===== src/rtl/rca_slice_sequencer_if.sv =====
// ---------------------------------------------------------------------------
// rca_slice_sequencer_if
//   Handshake/data bundle for the sequential wide adder.
//   Parameter W : operand/result width in bits.
//   Operand side : in_valid (m->s), in_ready (s->m), a, b (m->s)
//                  op (m->s, only when RCA_SEQ_SUB_EN is defined; 0=add 1=sub)
//   Result side  : res_valid (s->m), res_ready (m->s), sum, cout (s->m)
//   Status       : busy (s->m), high while an operation is in flight
//   Modports: master = producer/consumer side, slave = the sequencer.
//   Optional feature macro: RCA_SEQ_SUB_EN
// ---------------------------------------------------------------------------
interface rca_slice_sequencer_if #(
  parameter int W = 32
);
  logic         in_valid;
  logic         in_ready;
  logic [W-1:0] a;
  logic [W-1:0] b;
`ifdef RCA_SEQ_SUB_EN
  logic         op;
`endif
  logic         res_valid;
  logic         res_ready;
  logic [W-1:0] sum;
  logic         cout;
  logic         busy;

  modport master (
    output in_valid,
    output a,
    output b,
`ifdef RCA_SEQ_SUB_EN
    output op,
`endif
    output res_ready,
    input  in_ready,
    input  res_valid,
    input  sum,
    input  cout,
    input  busy
  );

  modport slave (
    input  in_valid,
    input  a,
    input  b,
`ifdef RCA_SEQ_SUB_EN
    input  op,
`endif
    input  res_ready,
    output in_ready,
    output res_valid,
    output sum,
    output cout,
    output busy
  );
endinterface


===== src/rtl/rca_slice_sequencer.sv =====
// ---------------------------------------------------------------------------
// rca_slice_sequencer
//   Computes a SLICE*CHUNKS-bit sum with a single SLICE-bit ripple-carry
//   slice, one chunk per clock, LSB chunk first. A registered carry links
//   the chunks. Result is held until the consumer accepts it.
//   Ports:
//     clk   : clock, rising edge
//     rst_n : asynchronous active-low reset
//     bus   : rca_slice_sequencer_if.slave (in_valid/in_ready/a/b[/op],
//             res_valid/res_ready/sum/cout, busy)
//   Optional feature macro: RCA_SEQ_SUB_EN
//     defined   -> bus.op selects add (0) or subtract (1), a - b = a + ~b + 1
//     undefined -> always adds, no op signal
// ---------------------------------------------------------------------------
module rca_slice_sequencer #(
  parameter int SLICE  = 4,
  parameter int CHUNKS = 8
) (
  input  logic                  clk,
  input  logic                  rst_n,
  rca_slice_sequencer_if.slave  bus
);
  localparam int W  = SLICE * CHUNKS;
  localparam int CW = (CHUNKS > 1) ? $clog2(CHUNKS) : 1;

  typedef enum logic [1:0] {IDLE, RUN, DONE} state_t;

  state_t          state_q;
  logic [W-1:0]    a_q, b_q, sum_q;
  logic            carry_q, cout_q, res_valid_q, busy_q;
  logic [CW-1:0]   cnt_q;

  // Bit-level ripple chain of the slice, carry-in from the carry register.
  logic [SLICE:0]   rc;
  logic [SLICE-1:0] slice_sum;
  assign rc[0] = carry_q;
  generate
    for (genvar gi = 0; gi < SLICE; gi++) begin : g_fa
      assign slice_sum[gi] = a_q[gi] ^ b_q[gi] ^ rc[gi];
      assign rc[gi+1]      = (a_q[gi] & b_q[gi]) | (rc[gi] & (a_q[gi] ^ b_q[gi]));
    end
  endgenerate

  // New slice result enters at the top; the wide concatenation keeps this
  // legal for CHUNKS=1, where the whole sum register is one slice.
  logic [W+SLICE-1:0] sum_cat;
  logic [W-1:0]       sum_shift;
  assign sum_cat   = {slice_sum, sum_q};
  assign sum_shift = sum_cat[W+SLICE-1:SLICE];

  // Operand B and carry preset as loaded at the accepting edge.
  logic [W-1:0] b_load;
  logic         carry_load;
`ifdef RCA_SEQ_SUB_EN
  assign b_load     = bus.op ? ~bus.b : bus.b;
  assign carry_load = bus.op;
`else
  assign b_load     = bus.b;
  assign carry_load = 1'b0;
`endif

  always_ff @(posedge clk or negedge rst_n) begin
    if (!rst_n) begin
      state_q     <= IDLE;
      a_q         <= '0;
      b_q         <= '0;
      sum_q       <= '0;
      carry_q     <= 1'b0;
      cout_q      <= 1'b0;
      res_valid_q <= 1'b0;
      busy_q      <= 1'b0;
      cnt_q       <= '0;
    end else begin
      case (state_q)
        IDLE: begin
          if (bus.in_valid) begin
            a_q     <= bus.a;
            b_q     <= b_load;
            carry_q <= carry_load;
            cnt_q   <= '0;
            busy_q  <= 1'b1;
            state_q <= RUN;
          end
        end
        RUN: begin
          sum_q   <= sum_shift;
          a_q     <= a_q >> SLICE;
          b_q     <= b_q >> SLICE;
          carry_q <= rc[SLICE];
          cnt_q   <= cnt_q + CW'(1);
          if (cnt_q == CW'(CHUNKS - 1)) begin
            cout_q      <= rc[SLICE];
            res_valid_q <= 1'b1;
            state_q     <= DONE;
          end
        end
        DONE: begin
          if (bus.res_ready) begin
            res_valid_q <= 1'b0;
            busy_q      <= 1'b0;
            state_q     <= IDLE;
          end
        end
        default: state_q <= IDLE;
      endcase
    end
  end

  assign bus.in_ready  = (state_q == IDLE);
  assign bus.res_valid = res_valid_q;
  assign bus.sum       = sum_q;
  assign bus.cout      = cout_q;
  assign bus.busy      = busy_q;
endmodule


===== src/flat_wrapper.sv =====
// flat-port wrapper written by rule: the top's interface ports become plain ports
module rca_slice_sequencer_flat 
#(
  parameter int SLICE  = 4,
  parameter int CHUNKS = 8
)
  (clk, rst_n, bus_in_valid, bus_a, bus_b, bus_res_ready, bus_in_ready, bus_res_valid, bus_sum, bus_cout, bus_busy);
  rca_slice_sequencer_if #(.W((SLICE * CHUNKS))) bus_i ();
  input  logic clk;
  input  logic rst_n;
  input wire logic [$bits(bus_i.in_valid)-1:0] bus_in_valid;
  input wire logic [$bits(bus_i.a)-1:0] bus_a;
  input wire logic [$bits(bus_i.b)-1:0] bus_b;
  input wire logic [$bits(bus_i.res_ready)-1:0] bus_res_ready;
  output wire logic [$bits(bus_i.in_ready)-1:0] bus_in_ready;
  output wire logic [$bits(bus_i.res_valid)-1:0] bus_res_valid;
  output wire logic [$bits(bus_i.sum)-1:0] bus_sum;
  output wire logic [$bits(bus_i.cout)-1:0] bus_cout;
  output wire logic [$bits(bus_i.busy)-1:0] bus_busy;
  assign bus_i.in_valid = bus_in_valid;
  assign bus_i.a = bus_a;
  assign bus_i.b = bus_b;
  assign bus_i.res_ready = bus_res_ready;
  assign bus_in_ready = bus_i.in_ready;
  assign bus_res_valid = bus_i.res_valid;
  assign bus_sum = bus_i.sum;
  assign bus_cout = bus_i.cout;
  assign bus_busy = bus_i.busy;
  rca_slice_sequencer #(.SLICE(SLICE), .CHUNKS(CHUNKS)) u_core (.clk(clk), .rst_n(rst_n), .bus(bus_i));
endmodule

===== config.mk =====
export PLATFORM = ihp-sg13g2
export DESIGN_NAME = rca_slice_sequencer_flat
export DESIGN_NICKNAME = d
export VERILOG_FILES = /design/src/rtl/rca_slice_sequencer_if.sv /design/src/rtl/rca_slice_sequencer.sv /design/src/flat_wrapper.sv
export SDC_FILE = /design/constraint.sdc
export NUM_CORES = 1
export LEC_CHECK = 0
export BUFFER_PORTS_ARGS = -buffer_cell sg13g2_buf_2
export CORE_MARGIN = 20
export CORE_UTILIZATION = 25
export CTS_CLUSTER_DIAMETER = 30
export DETAILED_ROUTE_END_ITERATION = 12
export PLACE_DENSITY = 0.48
export SETUP_SLACK_MARGIN = 0.1
export SLEW_MARGIN = 10
export SYNTH_ARGS = -nofsm -noshare
export SYNTH_HDL_FRONTEND = slang
export SYNTH_SLANG_ARGS = --single-unit

===== constraint.sdc =====
create_clock -name clk -period 1.3 [get_ports clk]
set_clock_uncertainty 0.15 [all_clocks]
set_input_delay 0.325 -clock clk [delete_from_list [all_inputs] [get_ports clk]]
set_output_delay 0.325 -clock clk [all_outputs]
set_load 0.03 [all_outputs]

===== ihp-sg13g2_excerpts/config.mk =====
# Excerpt of ihp-sg13g2/config.mk
# A value set with ?= is a default, which the design's own settings replace.
export DONT_USE_CELLS += \
sg13g2_lgcp_1 \
sg13g2_sighold \
sg13g2_slgcp_1 \
sg13g2_dfrbp_2
export MIN_ROUTING_LAYER    ?= Metal2
export MAX_ROUTING_LAYER    ?= Metal5

===== ihp-sg13g2_excerpts/tech.lef =====
# Excerpt of ihp-sg13g2/lef/sg13g2_tech.lef
LAYER Metal2
  TYPE ROUTING ;
  DIRECTION VERTICAL ;
  PITCH 0.48 ;
  WIDTH 0.20 ;
END Metal2
LAYER Metal3
  TYPE ROUTING ;
  DIRECTION HORIZONTAL ;
  PITCH 0.42 ;
  WIDTH 0.20 ;
END Metal3
LAYER Metal4
  TYPE ROUTING ;
  DIRECTION VERTICAL ;
  PITCH 0.48 ;
  WIDTH 0.20 ;
END Metal4
LAYER Metal5
  TYPE ROUTING ;
  DIRECTION HORIZONTAL ;
  PITCH 0.42 ;
  WIDTH 0.20 ;
END Metal5
# Excerpt of ihp-sg13g2/lef/sg13g2_stdcell.lef
SITE CoreSite
  CLASS CORE ;
  SIZE 0.48 BY 3.78 ;
END CoreSite

===== ihp-sg13g2_excerpts/setRC.tcl =====
# Excerpt of ihp-sg13g2/setRC.tcl
# kohm/um and pF/um, for estimates until the routed wires are extracted.
set_layer_rc -layer Metal2 -resistance 2.53519E-03 -capacitance 1.69121E-04
set_layer_rc -layer Metal3 -resistance 1.54329E-03 -capacitance 1.82832E-04
set_layer_rc -layer Metal4 -resistance 6.31424E-04 -capacitance 1.66454E-04
set_layer_rc -layer Metal5 -resistance 6.84051E-04 -capacitance 8.57431E-05
set_wire_rc -signal -resistance 2.07259E-03 -capacitance 1.73072E-04
set_wire_rc -clock -resistance 2.48603E-03 -capacitance 1.44812E-04

===== ihp-sg13g2_excerpts/cells.lib =====
/* Excerpt of the cell library that the flow read, with its values unchanged. Cells: for some kinds
   of gate, the type with the most total area after synthesis (run 1). Some cells of the worst setup
   path after synthesis (run 1) are included. Delay tables are given for some arcs of that path, cut
   to the rows and columns near its slews and loads. Where several tables fit an arc's edges, the
   slowest sets its delay; tables that set no delay on this path are left out. Further tables are
   examples, with their first few index points only. Everything else is left out. */
/* ihp-sg13g2/lib/sg13g2_stdcell_typ_1p20V_25C.lib */
library (sg13g2_stdcell_typ_1p20V_25C) {
  delay_model : table_lookup;
  capacitive_load_unit (1,pf);
  leakage_power_unit : "1pW";
  time_unit : "1ns";
  voltage_unit : "1V";
  nom_temperature : 25;
  nom_voltage : 1.2;
  operating_conditions (sg13g2_stdcell_typ_1p20V_25C) {
    process : 1;
    temperature : 25;
    voltage : 1.2;
  }
  power_lut_template (POWER_7x7ds1) {
    variable_1 : input_transition_time;
    variable_2 : total_output_net_capacitance;
  }
  lu_table_template (TIMING_DELAY_7x7ds1) {
    variable_1 : input_net_transition;
    variable_2 : total_output_net_capacitance;
  }
  power_lut_template (passive_POWER_7x1ds1) {
    variable_1 : input_transition_time;
  }
  cell (sg13g2_a21oi_1) {
    area : 9.072;
    cell_leakage_power : 114.477;
    pin (Y) {
      direction : "output";
      function : "!((A1*A2)+B1)";
    }
    pin (A1) {
      direction : "input";
      capacitance : 0.00301392;
      rise_capacitance : 0.00298592;
      fall_capacitance : 0.00304192;
    }
    pin (A2) {
      direction : "input";
      capacitance : 0.00304949;
      rise_capacitance : 0.00309582;
      fall_capacitance : 0.00300316;
    }
    pin (B1) {
      direction : "input";
      capacitance : 0.00287829;
      rise_capacitance : 0.0029488;
      fall_capacitance : 0.00280779;
    }
  }
  cell (sg13g2_buf_2) {
    area : 9.072;
    pin (X) {
      direction : "output";
      function : "A";
      timing () {
        related_pin : "A";
        timing_sense : positive_unate;
        timing_type : combinational;
        cell_rise (TIMING_DELAY_7x7ds1) {
          index_1 ("0.0186, 0.0966");
          index_2 ("0.001, 0.0468");
          values ( \
            "0.0560683, 0.126202", \
            "0.0935084, 0.164723" \
          );
        }
      }
    }
    pin (A) {
      direction : "input";
      capacitance : 0.00261926;
      rise_capacitance : 0.002663;
      fall_capacitance : 0.00257552;
    }
  }
  cell (sg13g2_dfrbpq_1) {
    area : 48.9888;
    cell_leakage_power : 510.516;
    pin (Q) {
      direction : "output";
      function : "IQ";
    }
    pin (CLK) {
      direction : "input";
      capacitance : 0.00276968;
      rise_capacitance : 0.00296935;
      fall_capacitance : 0.00253673;
      internal_power () {
        rise_power (passive_POWER_7x1ds1) {
          index_1 ("0.0186, 0.0966");
          values ( \
            "0.0110468, 0.0106605" \
          );
        }
      }
    }
    pin (D) {
      direction : "input";
      capacitance : 0.00141962;
      rise_capacitance : 0.00140953;
      fall_capacitance : 0.00142972;
    }
    pin (RESET_B) {
      direction : "input";
      capacitance : 0.00508666;
      rise_capacitance : 0.00509659;
      fall_capacitance : 0.00507838;
    }
    ff (IQ,IQN) {
      clear : "RESET_B'";
      clocked_on : "CLK";
      next_state : "D";
    }
  }
  cell (sg13g2_nand2_1) {
    area : 7.2576;
    pin (Y) {
      direction : "output";
      function : "!(A*B)";
      timing () {
        related_pin : "B";
        timing_sense : negative_unate;
        timing_type : combinational;
        cell_fall (TIMING_DELAY_7x7ds1) {
          index_1 ("0.0186, 0.0966");
          index_2 ("0.001, 0.0234, 0.039");
          values ( \
            "0.0350609, 0.128175, 0.191859", \
            "0.0596944, 0.16506, 0.229528" \
          );
        }
      }
    }
    pin (A) {
      direction : "input";
      capacitance : 0.00288593;
      rise_capacitance : 0.00292764;
      fall_capacitance : 0.00284422;
    }
    pin (B) {
      direction : "input";
      capacitance : 0.00297812;
      rise_capacitance : 0.00309603;
      fall_capacitance : 0.0028602;
    }
  }
  cell (sg13g2_o21ai_1) {
    area : 9.072;
    cell_leakage_power : 126.64;
    pin (Y) {
      direction : "output";
      function : "!((A1+A2)*B1)";
      timing () {
        related_pin : "A2";
        timing_sense : negative_unate;
        timing_type : combinational;
        cell_rise (TIMING_DELAY_7x7ds1) {
          index_1 ("0.0186, 0.0966, 0.174");
          index_2 ("0.001, 0.0234, 0.039");
          values ( \
            "0.0584838, 0.216364, 0.323736", \
            "0.0878974, 0.251992, 0.359716", \
            "0.108542, 0.286795, 0.394957" \
          );
        }
      }
      timing () {
        related_pin : "B1";
        timing_sense : negative_unate;
        timing_type : combinational;
        when : "(!A1 * A2)";
        cell_rise (TIMING_DELAY_7x7ds1) {
          index_1 ("0.0186, 0.0966, 0.174");
          index_2 ("0.001, 0.0234");
          values ( \
            "0.0262113, 0.103863", \
            "0.049992, 0.147256", \
            "0.0625123, 0.18345" \
          );
        }
      }
      internal_power () {
        related_pin : "B1";
        rise_power (POWER_7x7ds1) {
          index_1 ("0.0186, 0.0966, 0.174");
          index_2 ("0.001, 0.0234, 0.039");
          values ( \
            "0.00172614, 0.00224959, 0.00224182", \
            "0.00156982, 0.00200902, 0.00204874", \
            "0.00172095, 0.00186158, 0.00200056" \
          );
        }
      }
    }
    pin (A1) {
      direction : "input";
      capacitance : 0.00337155;
      rise_capacitance : 0.00346418;
      fall_capacitance : 0.00327892;
    }
    pin (A2) {
      direction : "input";
      capacitance : 0.0033406;
      rise_capacitance : 0.00352754;
      fall_capacitance : 0.00315366;
    }
    pin (B1) {
      direction : "input";
      capacitance : 0.00320963;
      rise_capacitance : 0.00329962;
      fall_capacitance : 0.00311964;
    }
  }
}

Word-level counts from Yosys, hierarchy flattened --
Index checks and enable logic that the tools add are counted.
Storage, ports and cells: flip-flop bits (word level) 105, bits in latches 0, bits in writable memories 0, bits in read-only memories 0, input port bits 68, logic and storage cells 62, memories kept 0
Cells by class: $add $sub $neg 1, multipliers 0, divide/modulo/power cells 0, magnitude comparators 0, equal/unequal tests 6, shift-type cells 0, multiplexer cells 17, bitwise gates (word level) 20, reductions and logical operators 9
Operators with widths (number):
- $pmux W32 S2 | 2
- $mux W32 | 2
- $reduce_and A3 Y1 | 3
- $and A1 B1 Y1 | 8
- $xor A1 B1 Y1 | 8
- $mux W2 | 3
- $pmux W1 S2 | 3
- $pmux W2 S3 | 1
- $pmux W3 S2 | 1
- $reduce_bool A2 Y1 | 3
- $mux W1 | 4
- $ne A2 B2 Y1 const B | 2
- $or A1 B1 Y1 | 4
- $reduce_and A2 Y1 | 2
- $add A3 B1 Y3 const B | 1
- $eq A3 B3 Y1 const B | 1
- $mux W3 | 1
- $eq A2 B1 Y1 const B | 1
- $eq A2 B2 Y1 const B | 1
- $logic_not A2 Y1 | 1
- $ne A2 B1 Y1 const B | 1

Longest topological paths before layout --
Gate-level depths: netlist (run 1).
word-level depth 10, depth in mapped cells 7, gate-level depth less buffers 5

Least setup slack after synthesis (run 1) --
No wires, ideal clock.
path kind input -> register, from input port bus_in_valid, to register u_core.b_q[3], library setup time 0.127 ns, data arrival time 0.773 ns, required time 1.023 ns, setup slack 0.250 ns, stages on the path 6, path through o21ai_1 buf_2 buf_8 buf_2 nand2_1 o21ai_1
On the way: word-level cells in the longest chain between the ends 2
Ends and longest elaborated chain:
- start, declared | RTL line flat_wrapper.sv:11 | input wire logic [$bits(bus_i.in_valid)-1:0] bus_in_valid;
- $ne A2 B2 Y1 (no line)
- $reduce_and A2 Y1 (no line)
- end signal, assigned | RTL line rca_slice_sequencer.sv:78 | b_q <= b_load;
- end signal, assigned | RTL line rca_slice_sequencer.sv:88 | b_q <= b_q >> SLICE;
- end, declared | RTL line rca_slice_sequencer.sv:29 | logic [W-1:0] a_q, b_q, sum_q;
Every way passes these cells. A chain may end at the register's enable or synchronous reset.

Final worst setup path (run 1) --
from register u_core.state_q[0], to output port bus_in_ready
On the way: word-level cells in the longest chain between the ends 1
Ends and longest elaborated chain:
- start, declared | RTL line rca_slice_sequencer.sv:28 | state_t state_q;
- start signal, assigned | RTL line rca_slice_sequencer.sv:64 | state_q <= IDLE;
- start signal, assigned | RTL line rca_slice_sequencer.sv:82 | state_q <= RUN;
- start signal, assigned | RTL line rca_slice_sequencer.sv:94 | state_q <= DONE;
- $logic_not A2 Y1 | RTL line rca_slice_sequencer.sv:109 | assign bus.in_ready = (state_q == IDLE);
- end, declared | RTL line flat_wrapper.sv:15 | output wire logic [$bits(bus_i.in_ready)-1:0] bus_in_ready;
Every way passes these cells.

The excerpt's cells in the synthesized netlist (run 1) --
Cells by type:
- dfrbpq_1 | number 105, area of all instances 5143.8 µm²
- o21ai_1 | number 75, area of all instances 680.4 µm²
- a21oi_1 | number 61, area of all instances 553.4 µm²
- nand2_1 | number 75, area of all instances 544.3 µm²
- buf_2 | number 19, area of all instances 172.4 µm²
- other types (19) | number 159, area of all instances 1970.0 µm²
- total | number 494, area of all instances 9064.3 µm²

Slew, load and delay along the worst setup path after synthesis (run 1) --
No wires, ideal clock.
Start of the path: path kind input -> register, arrival at the input port 0.3250 ns
Arc by arc:
- o21ai_1 | pins A2 to Y, edge in and out fall to rise, slew at the input 0.0000 ns, fanout 1, output load 0.0027 pF, arc delay 0.0631 ns
- buf_2 | pins A to X, edge in and out rise to rise, slew at the input 0.0659 ns, fanout 4, output load 0.0160 pF, arc delay 0.1019 ns
- buf_8 | pins A to X, edge in and out rise to rise, slew at the input 0.0456 ns, fanout 10, output load 0.0274 pF, arc delay 0.0794 ns
- buf_2 | pins A to X, edge in and out rise to rise, slew at the input 0.0283 ns, fanout 10, output load 0.0310 pF, arc delay 0.1067 ns
- nand2_1 | pins B to Y, edge in and out rise to fall, slew at the input 0.0734 ns, fanout 1, output load 0.0031 pF, arc delay 0.0620 ns
- o21ai_1 | pins B1 to Y, edge in and out fall to rise, slew at the input 0.0421 ns, fanout 1, output load 0.0014 pF, arc delay 0.0349 ns
End of the path: data arrival time 0.7730 ns, required time 1.0229 ns, setup slack 0.2499 ns

==> results of run 1 <==
critical path, cell delays in order, from the launching register on:
cell	delay, ns
dfrbpq_2	0.19
buf_8	0.08
buf_16	0.07
nor2_2	0.06
buf_8	0.09
layer usage:
metal | wire length (µm) | part of all wire [%]
Metal5 | 0 | 0
Metal4 | 250 | 1.3
Metal3 | 8920 | 46
Metal2 | 10100 | 52
worst min-delay path by stage:
stage | slack (ns) | to | cells after the start | from
2_1_floorplan | 0.11 | u_core.a_q[10] | 2 | u_core.a_q[10]
3_3_place_gp | 0.12 | u_core.a_q[21] | 2 | u_core.a_q[21]
3_5_place_dp | 0.13 | u_core.b_q[12] | 2 | u_core.b_q[12]
4_1_cts | 0.05 | u_core.b_q[30] | 3 | bus_b[30]
5_1_grt | 0.07 | u_core.b_q[0] | 3 | bus_b[0]
6_report | 0.07 | u_core.b_q[30] | 3 | bus_b[30]
cells by family after synthesis:
| kind of cell | count (synthesis) | share of synthesized area [%] |
|---|---|---|
| AND/OR/NAND/NOR | 149 | 13.5 |
| multiplexers | 28 | 5.60 |
| XOR/XNOR | 8 | 1.28 |
| flip-flops | 105 | 56.7 |
| AO/OA/AOI/OAI | 153 | 15.8 |
| buffers and inverters | 51 | 7.11 |
through the flow:
stage	cells	hold WS [ns]	instance area, µm²
6_report	676	0.0718	11800
2_1_floorplan	494	0.112	9060
4_1_cts	671	0.0485	11400
3_5_place_dp	642	0.127	10500
5_1_grt	676	0.0659	11800
3_3_place_gp	642	0.121	10500
cells in the final DEF, fill, tap and decap left out:
| master | instances |
|---|---|
| mux2_1 | 28 |
| buf_1 | 30 |
| buf_16 | 21 |
| xor2_1 | 2 |
| inv_1 | 16 |
| a21o_1 | 2 |
| xnor2_1 | 6 |
| a22oi_1 | 12 |
| dfrbpq_1 | 102 |
| buf_8 | 36 |
| nor3_2 | 2 |
| buf_2 | 120 |
| dfrbpq_2 | 3 |
| inv_4 | 1 |
| a221oi_1 | 2 |
| or2_1 | 1 |
| nor3_1 | 1 |
| buf_4 | 8 |
| o21ai_1 | 75 |
| a21oi_1 | 60 |
| nor2_1 | 4 |
| and2_1 | 56 |
| nand3_1 | 7 |
| a21oi_2 | 2 |
| inv_2 | 1 |
| nor2b_1 | 1 |
| nand2_1 | 71 |
| nor2_2 | 2 |
| nand2_2 | 4 |
state kept, by name, summed over array words and instances, names as in the netlist:
name,cells
u_core.bus.res_valid,1
u_core.bus.cout,1
u_core.carry_q,1
u_core.cnt_q,3
u_core.b_q,32
u_core.bus.sum,32
u_core.state_q,2
u_core.bus.busy,1
u_core.a_q,32
cell type report:
cell class,count,share of cell area [%]
inverter,11,0.570
timing repair buffer,198,21.0
clock inverter,7,0.323
multi-input combinational,338,28.0
clock buffer,17,6.36
sequential,105,43.7
power groups by stage:
stage	Sequential (mW)	Combinational [mW]	Clock, mW
3_3_place_gp	6.95	4.82	0
2_1_floorplan	7.20	3.21	0
6_report	6.95	5.61	2.82
5_1_grt	7.07	6.13	3.02
4_1_cts	6.96	5.14	2.90
3_5_place_dp	6.99	4.88	0
timing repair:
action                                  CTS  global route
pin swaps                                 1             8
setup buffers                             5             5
cloned                                    0             0
resized for setup                        22            44
endpoints found under the setup margin   62            83
==> flow_summary.yaml, run 1 <==
pwr:
  power.static_leakage_nw: 1550
  powerDensity_nw_per_um2: 1310
  power_frac_comb_pct: 36.5
  p_sw_share_pct: 27.4
  intPower_mw: 11.2
  p_switching_mw: 4.22
  p_seq_share_pct: 45.2
  total_power_mw: 15.4
  pwr-share-clk_pct: 18.4
  irDropWorstVdd_uv: 13700
sta:
  fmax_mhz: 792
  drv_slew: 0
  drv_fanout: 1
  fin_setup_tns_ns: 0
  worstMarginPinSlew_ns: 0.237
  finalCritPeriodShare_pct: 97.1
  relSlewSlack_pct: 90.5
  finalSetupViolCount: 0
  period_minus_slack_ns: 1.26
  rsz0062_at_grt: "true"
  hold_viol: 0
  layout_setup_ws_ns: 0.0381
grt:
  grt_overflow: 0
  metal2_usage_pct: 11.9
  grt_pass1_wl_um: 29500
  grt_antenna_before_repair: 0
  use_metal4_pct: 0
  grt_max_degree: 17
  grt_pass1_vias: 4202
  use_metal3_pct: 8.07
  grt_usage_pct: 4.89
  grt-busiest-layer: "Metal2"
detailed_routing:
  drc: 0
  num_vias: 4019
  wl_per_cell_um: 28.5
  ant_nets: 0
  wl_um: 19200
  firstDrtPassIters: 4
  drt_iter0_markers: 140
  vias_per_cell: 5.95
clock_tree:
  clk_latency_ns: 0.30
  cts.path.max_buffers: 2
  tritoncts: "built"
  root_buffer: "buf_8"
  htreeDepth: 4
  clock_sinks: 105
  cts_made_buffers: 17
  clk_pin_slew_worst_paths_ns: 0.03
  postCtsHoldBufs: 0
logic_synthesis:
  synth_commonest_cells: "dfrbpq_1 (105), nand2_1 (75), o21ai_1 (75)"
  syn_nets: 562
  netlist-cell-type-count: 24
  yosys.area.top_type: "dfrbpq_1"
  synth_top_cell_area_share_pct: 56.7
  ys_seq_elements: 105
  seq_area_frac_synth_pct: 56.7
  synth_cells: 494
  avgSynthCellArea_um2: 18.3
  syn_area_um2: 9060
  yosys_warnings: 1
  synthTopCellsByArea: "dfrbpq_1 (57%), o21ai_1 (7.5%), a21oi_1 (6.1%)"
  yosys.cell_count.top_type: "dfrbpq_1"
  synth_ff_type: "dfrbpq_1"
placement:
  finalWeightedCongestion: 0.541
  portBuffers: 103
  place_hpwl_um: 15100
  dp_worst_setup_slack_ns: -0.0201
setup_path:
  reg2reg_slack_ns: 0.07
  end_kind: "primary output"
  crit_arrival_ns: 0.79
  r2r_cells: 9
  startpoint: "u_core.state_q[0]"
  r2r_end: "u_core.b_q[5]"
  crit_path_start_kind: "register"
  cp-endpoint: "bus_in_ready"
  crit_fanout: 4
  critical_path_class: "register to primary output"
  reg2reg_from: "u_core.state_q[0]"
  critPathRequiredTime_ns: 0.82
worst_hold_path:
  hp-class: "input port to register"
final_layout:
  diodes: 0
  area_growth_pct: 30.0
  final_util_pct: 33.5
  drive_gt1_share_pct: 29.6
  final_nets: 739
  multiInputGateArea_um2: 3300
  n_fill_cell: 2272
  ff_latch_area_um2: 5150
run_status:
  violations: "max-fanout violations"
  outcome: "finished, violations left"
die:
  initial_core_util_pct: 25.7
  io_pins: 104
  die_h_um: 230
  design.die.area_um2: 53100
  n_tap_cell: 0
  design.core.area_um2: 35200
  fp.dieW_um: 230
  rows: 49
flow_run:
  cap_violations: 0
Note: power is estimated with default switching activity, not from simulation.
==> run 2, diff against run 1 <==
BUFFER_PORTS_ARGS = -buffer_cell sg13g2_buf_4   (was -buffer_cell sg13g2_buf_2)
==> run 2 against run 1 <==
The flow still finishes with violations (max-fanout violations). First-iteration DRC count is 7.9% lower. Fmax is 1.0% lower. Cell area is 6.0% higher. Count of clock-buffer cells in the layout unchanged. Worst hold slack got worse by 0.0048 ns. Non-clock buffer count grew 5. Critical endpoint unchanged. Largest cell class unchanged. Highest routed layer unchanged.
==> flow_summary.yaml, run 2 (synthesis gave the netlist of run 1 again) <==
final_layout:
  final_area_um2: 12500
  final_nets: 744
  final_util_pct: 35.5
  diodes: 0
  area_growth_pct: 37.8
  drive_gt1_share_pct: 32.5
  final_cell_mix: "buf_4 (111), dfrbpq_1 (103), o21ai_1 (75), a21oi_1 (61), and2_1 (56)"
  mostFrequentLayoutCell: "buf_4"
  n_fill_cell: 2223
detailed_routing:
  wl_metal2_um: 10500
  wl_per_cell_um: 28.8
  vias_per_cell: 5.75
  ant_nets: 0
  drc: 0
  dr_wl_metal4_um: 80
  num_vias: 3913
  firstDrtPassIters: 5
  routed-wl-metal3_um: 9030
  drt_iter0_markers: 129
  wl_um: 19600
setup_path:
  startpoint: "u_core.state_q[0]"
  end_kind: "primary output"
  critPathRequiredTime_ns: 0.82
  crit_fanout: 4
  crit_path_start_kind: "register"
  crit_arrival_ns: 0.80
  critical_path_class: "register to primary output"
  reg2reg_from: "u_core.state_q[0]"
clock_tree:
  htreeDepth: 4
  cts_made_buffers: 17
  clock_sinks: 105
  clk_pin_slew_worst_paths_ns: 0.03
  tritoncts: "built"
  clk_latency_ns: 0.31
  cts.path.max_buffers: 2
  root_buffer: "buf_8"
sta:
  drv_fanout: 1
  fin_setup_tns_ns: 0
  finalCritPeriodShare_pct: 98.1
  relSlewSlack_pct: 91.2
  rsz0062_at_grt: "true"
  finalSetupViolCount: 0
  drv_slew: 0
  period_minus_slack_ns: 1.28
  worstMarginPinSlew_ns: 0.220
  layout_setup_ws_ns: 0.0248
  fmax_mhz: 784
  hold_viol: 0
die:
  die_h_um: 230
  io_pins: 104
  design.core.area_um2: 35200
  initial_core_util_pct: 25.7
  rows: 49
  design.die.area_um2: 53100
  fp.dieW_um: 230
  n_tap_cell: 0
pwr:
  power.static_leakage_nw: 1530
  powerDensity_nw_per_um2: 1270
  irDropWorstVdd_uv: 16000
  total_power_mw: 15.9
grt:
  grt_usage_pct: 5.02
  grt_antenna_before_repair: 0
  grt_pass1_vias: 4202
  grt_max_degree: 17
  grt_pass1_wl_um: 30000
  grt_overflow: 0
worst_hold_path:
  holdCritStartpoint: "bus_b[29]"
  hp-class: "input port to register"
flow_run:
  cap_violations: 0
run_status:
  outcome: "finished, violations left"
  violations: "max-fanout violations"
placement:
  finalWeightedCongestion: 0.537
  place_hpwl_um: 15500
  dp_worst_setup_slack_ns: -0.0225
  post_dp_cell_area_um2: 10900
  portBuffers: 103
## run 2: layout make-up
cell class / instances / area (µm²) / area share [%]
multi-input combinational: 338 / 3370 / 27.0
timing repair buffer: 203 / 3120 / 25.0
inverter: 11 / 63.5 / 0.508
sequential: 105 / 5150 / 41.2
clock inverter: 7 / 38.1 / 0.305
clock buffer: 17 / 749 / 6.00
## run 2: worst paths after layout
check / endpoint / slack, ns / cells past startpoint
max: bus_in_ready / 0.02 / 4
min: u_core.b_q[29] / 0.07 / 3
max reg2reg: u_core.b_q[15] / 0.13 / 8
min reg2reg: u_core.b_q[12] / 0.13 / 2
max in group asynchronous: u_core.bus.sum[4] / 0.45 / 4
min in group asynchronous: u_core.bus.sum[2] / 0.10 / 1
## run 2: worst max-delay path, stage by stage (launching register included)
cell and delay [ns]:
dfrbpq_2 0.20, buf_8 0.08, buf_16 0.07, nor2_2 0.06
buf_8 0.09
## run 2: power breakdown
group | switching, mW | internal [mW]
combinational | 2.69 | 3.37
clock | 0.966 | 1.86
sequential | 0.661 | 6.35
total | 4.32 | 11.6
## run 2: timing repair
item,4_1_cts,5_1_grt
endpoints found under the setup margin,67,83
hold buffers,0,0
setup buffers,3,14
pin swaps,1,3
resized for setup,12,85
## run 2: through the flow
step	cells	hold slack (ns)
2_1_floorplan	494	0.112
3_3_place_gp	639	0.120
3_5_place_dp	640	0.125
4_1_cts	667	0.0443
5_1_grt	681	0.0324
6_report	681	0.0670
## run 2: routing by layer
layer	track usage [%]	part of all wire (%)	vias up
Metal5	0	0	-
Metal4	0	0.41	0
Metal3	8.49	46	30
Metal2	11.9	54	1742
Metal1	-	-	2141
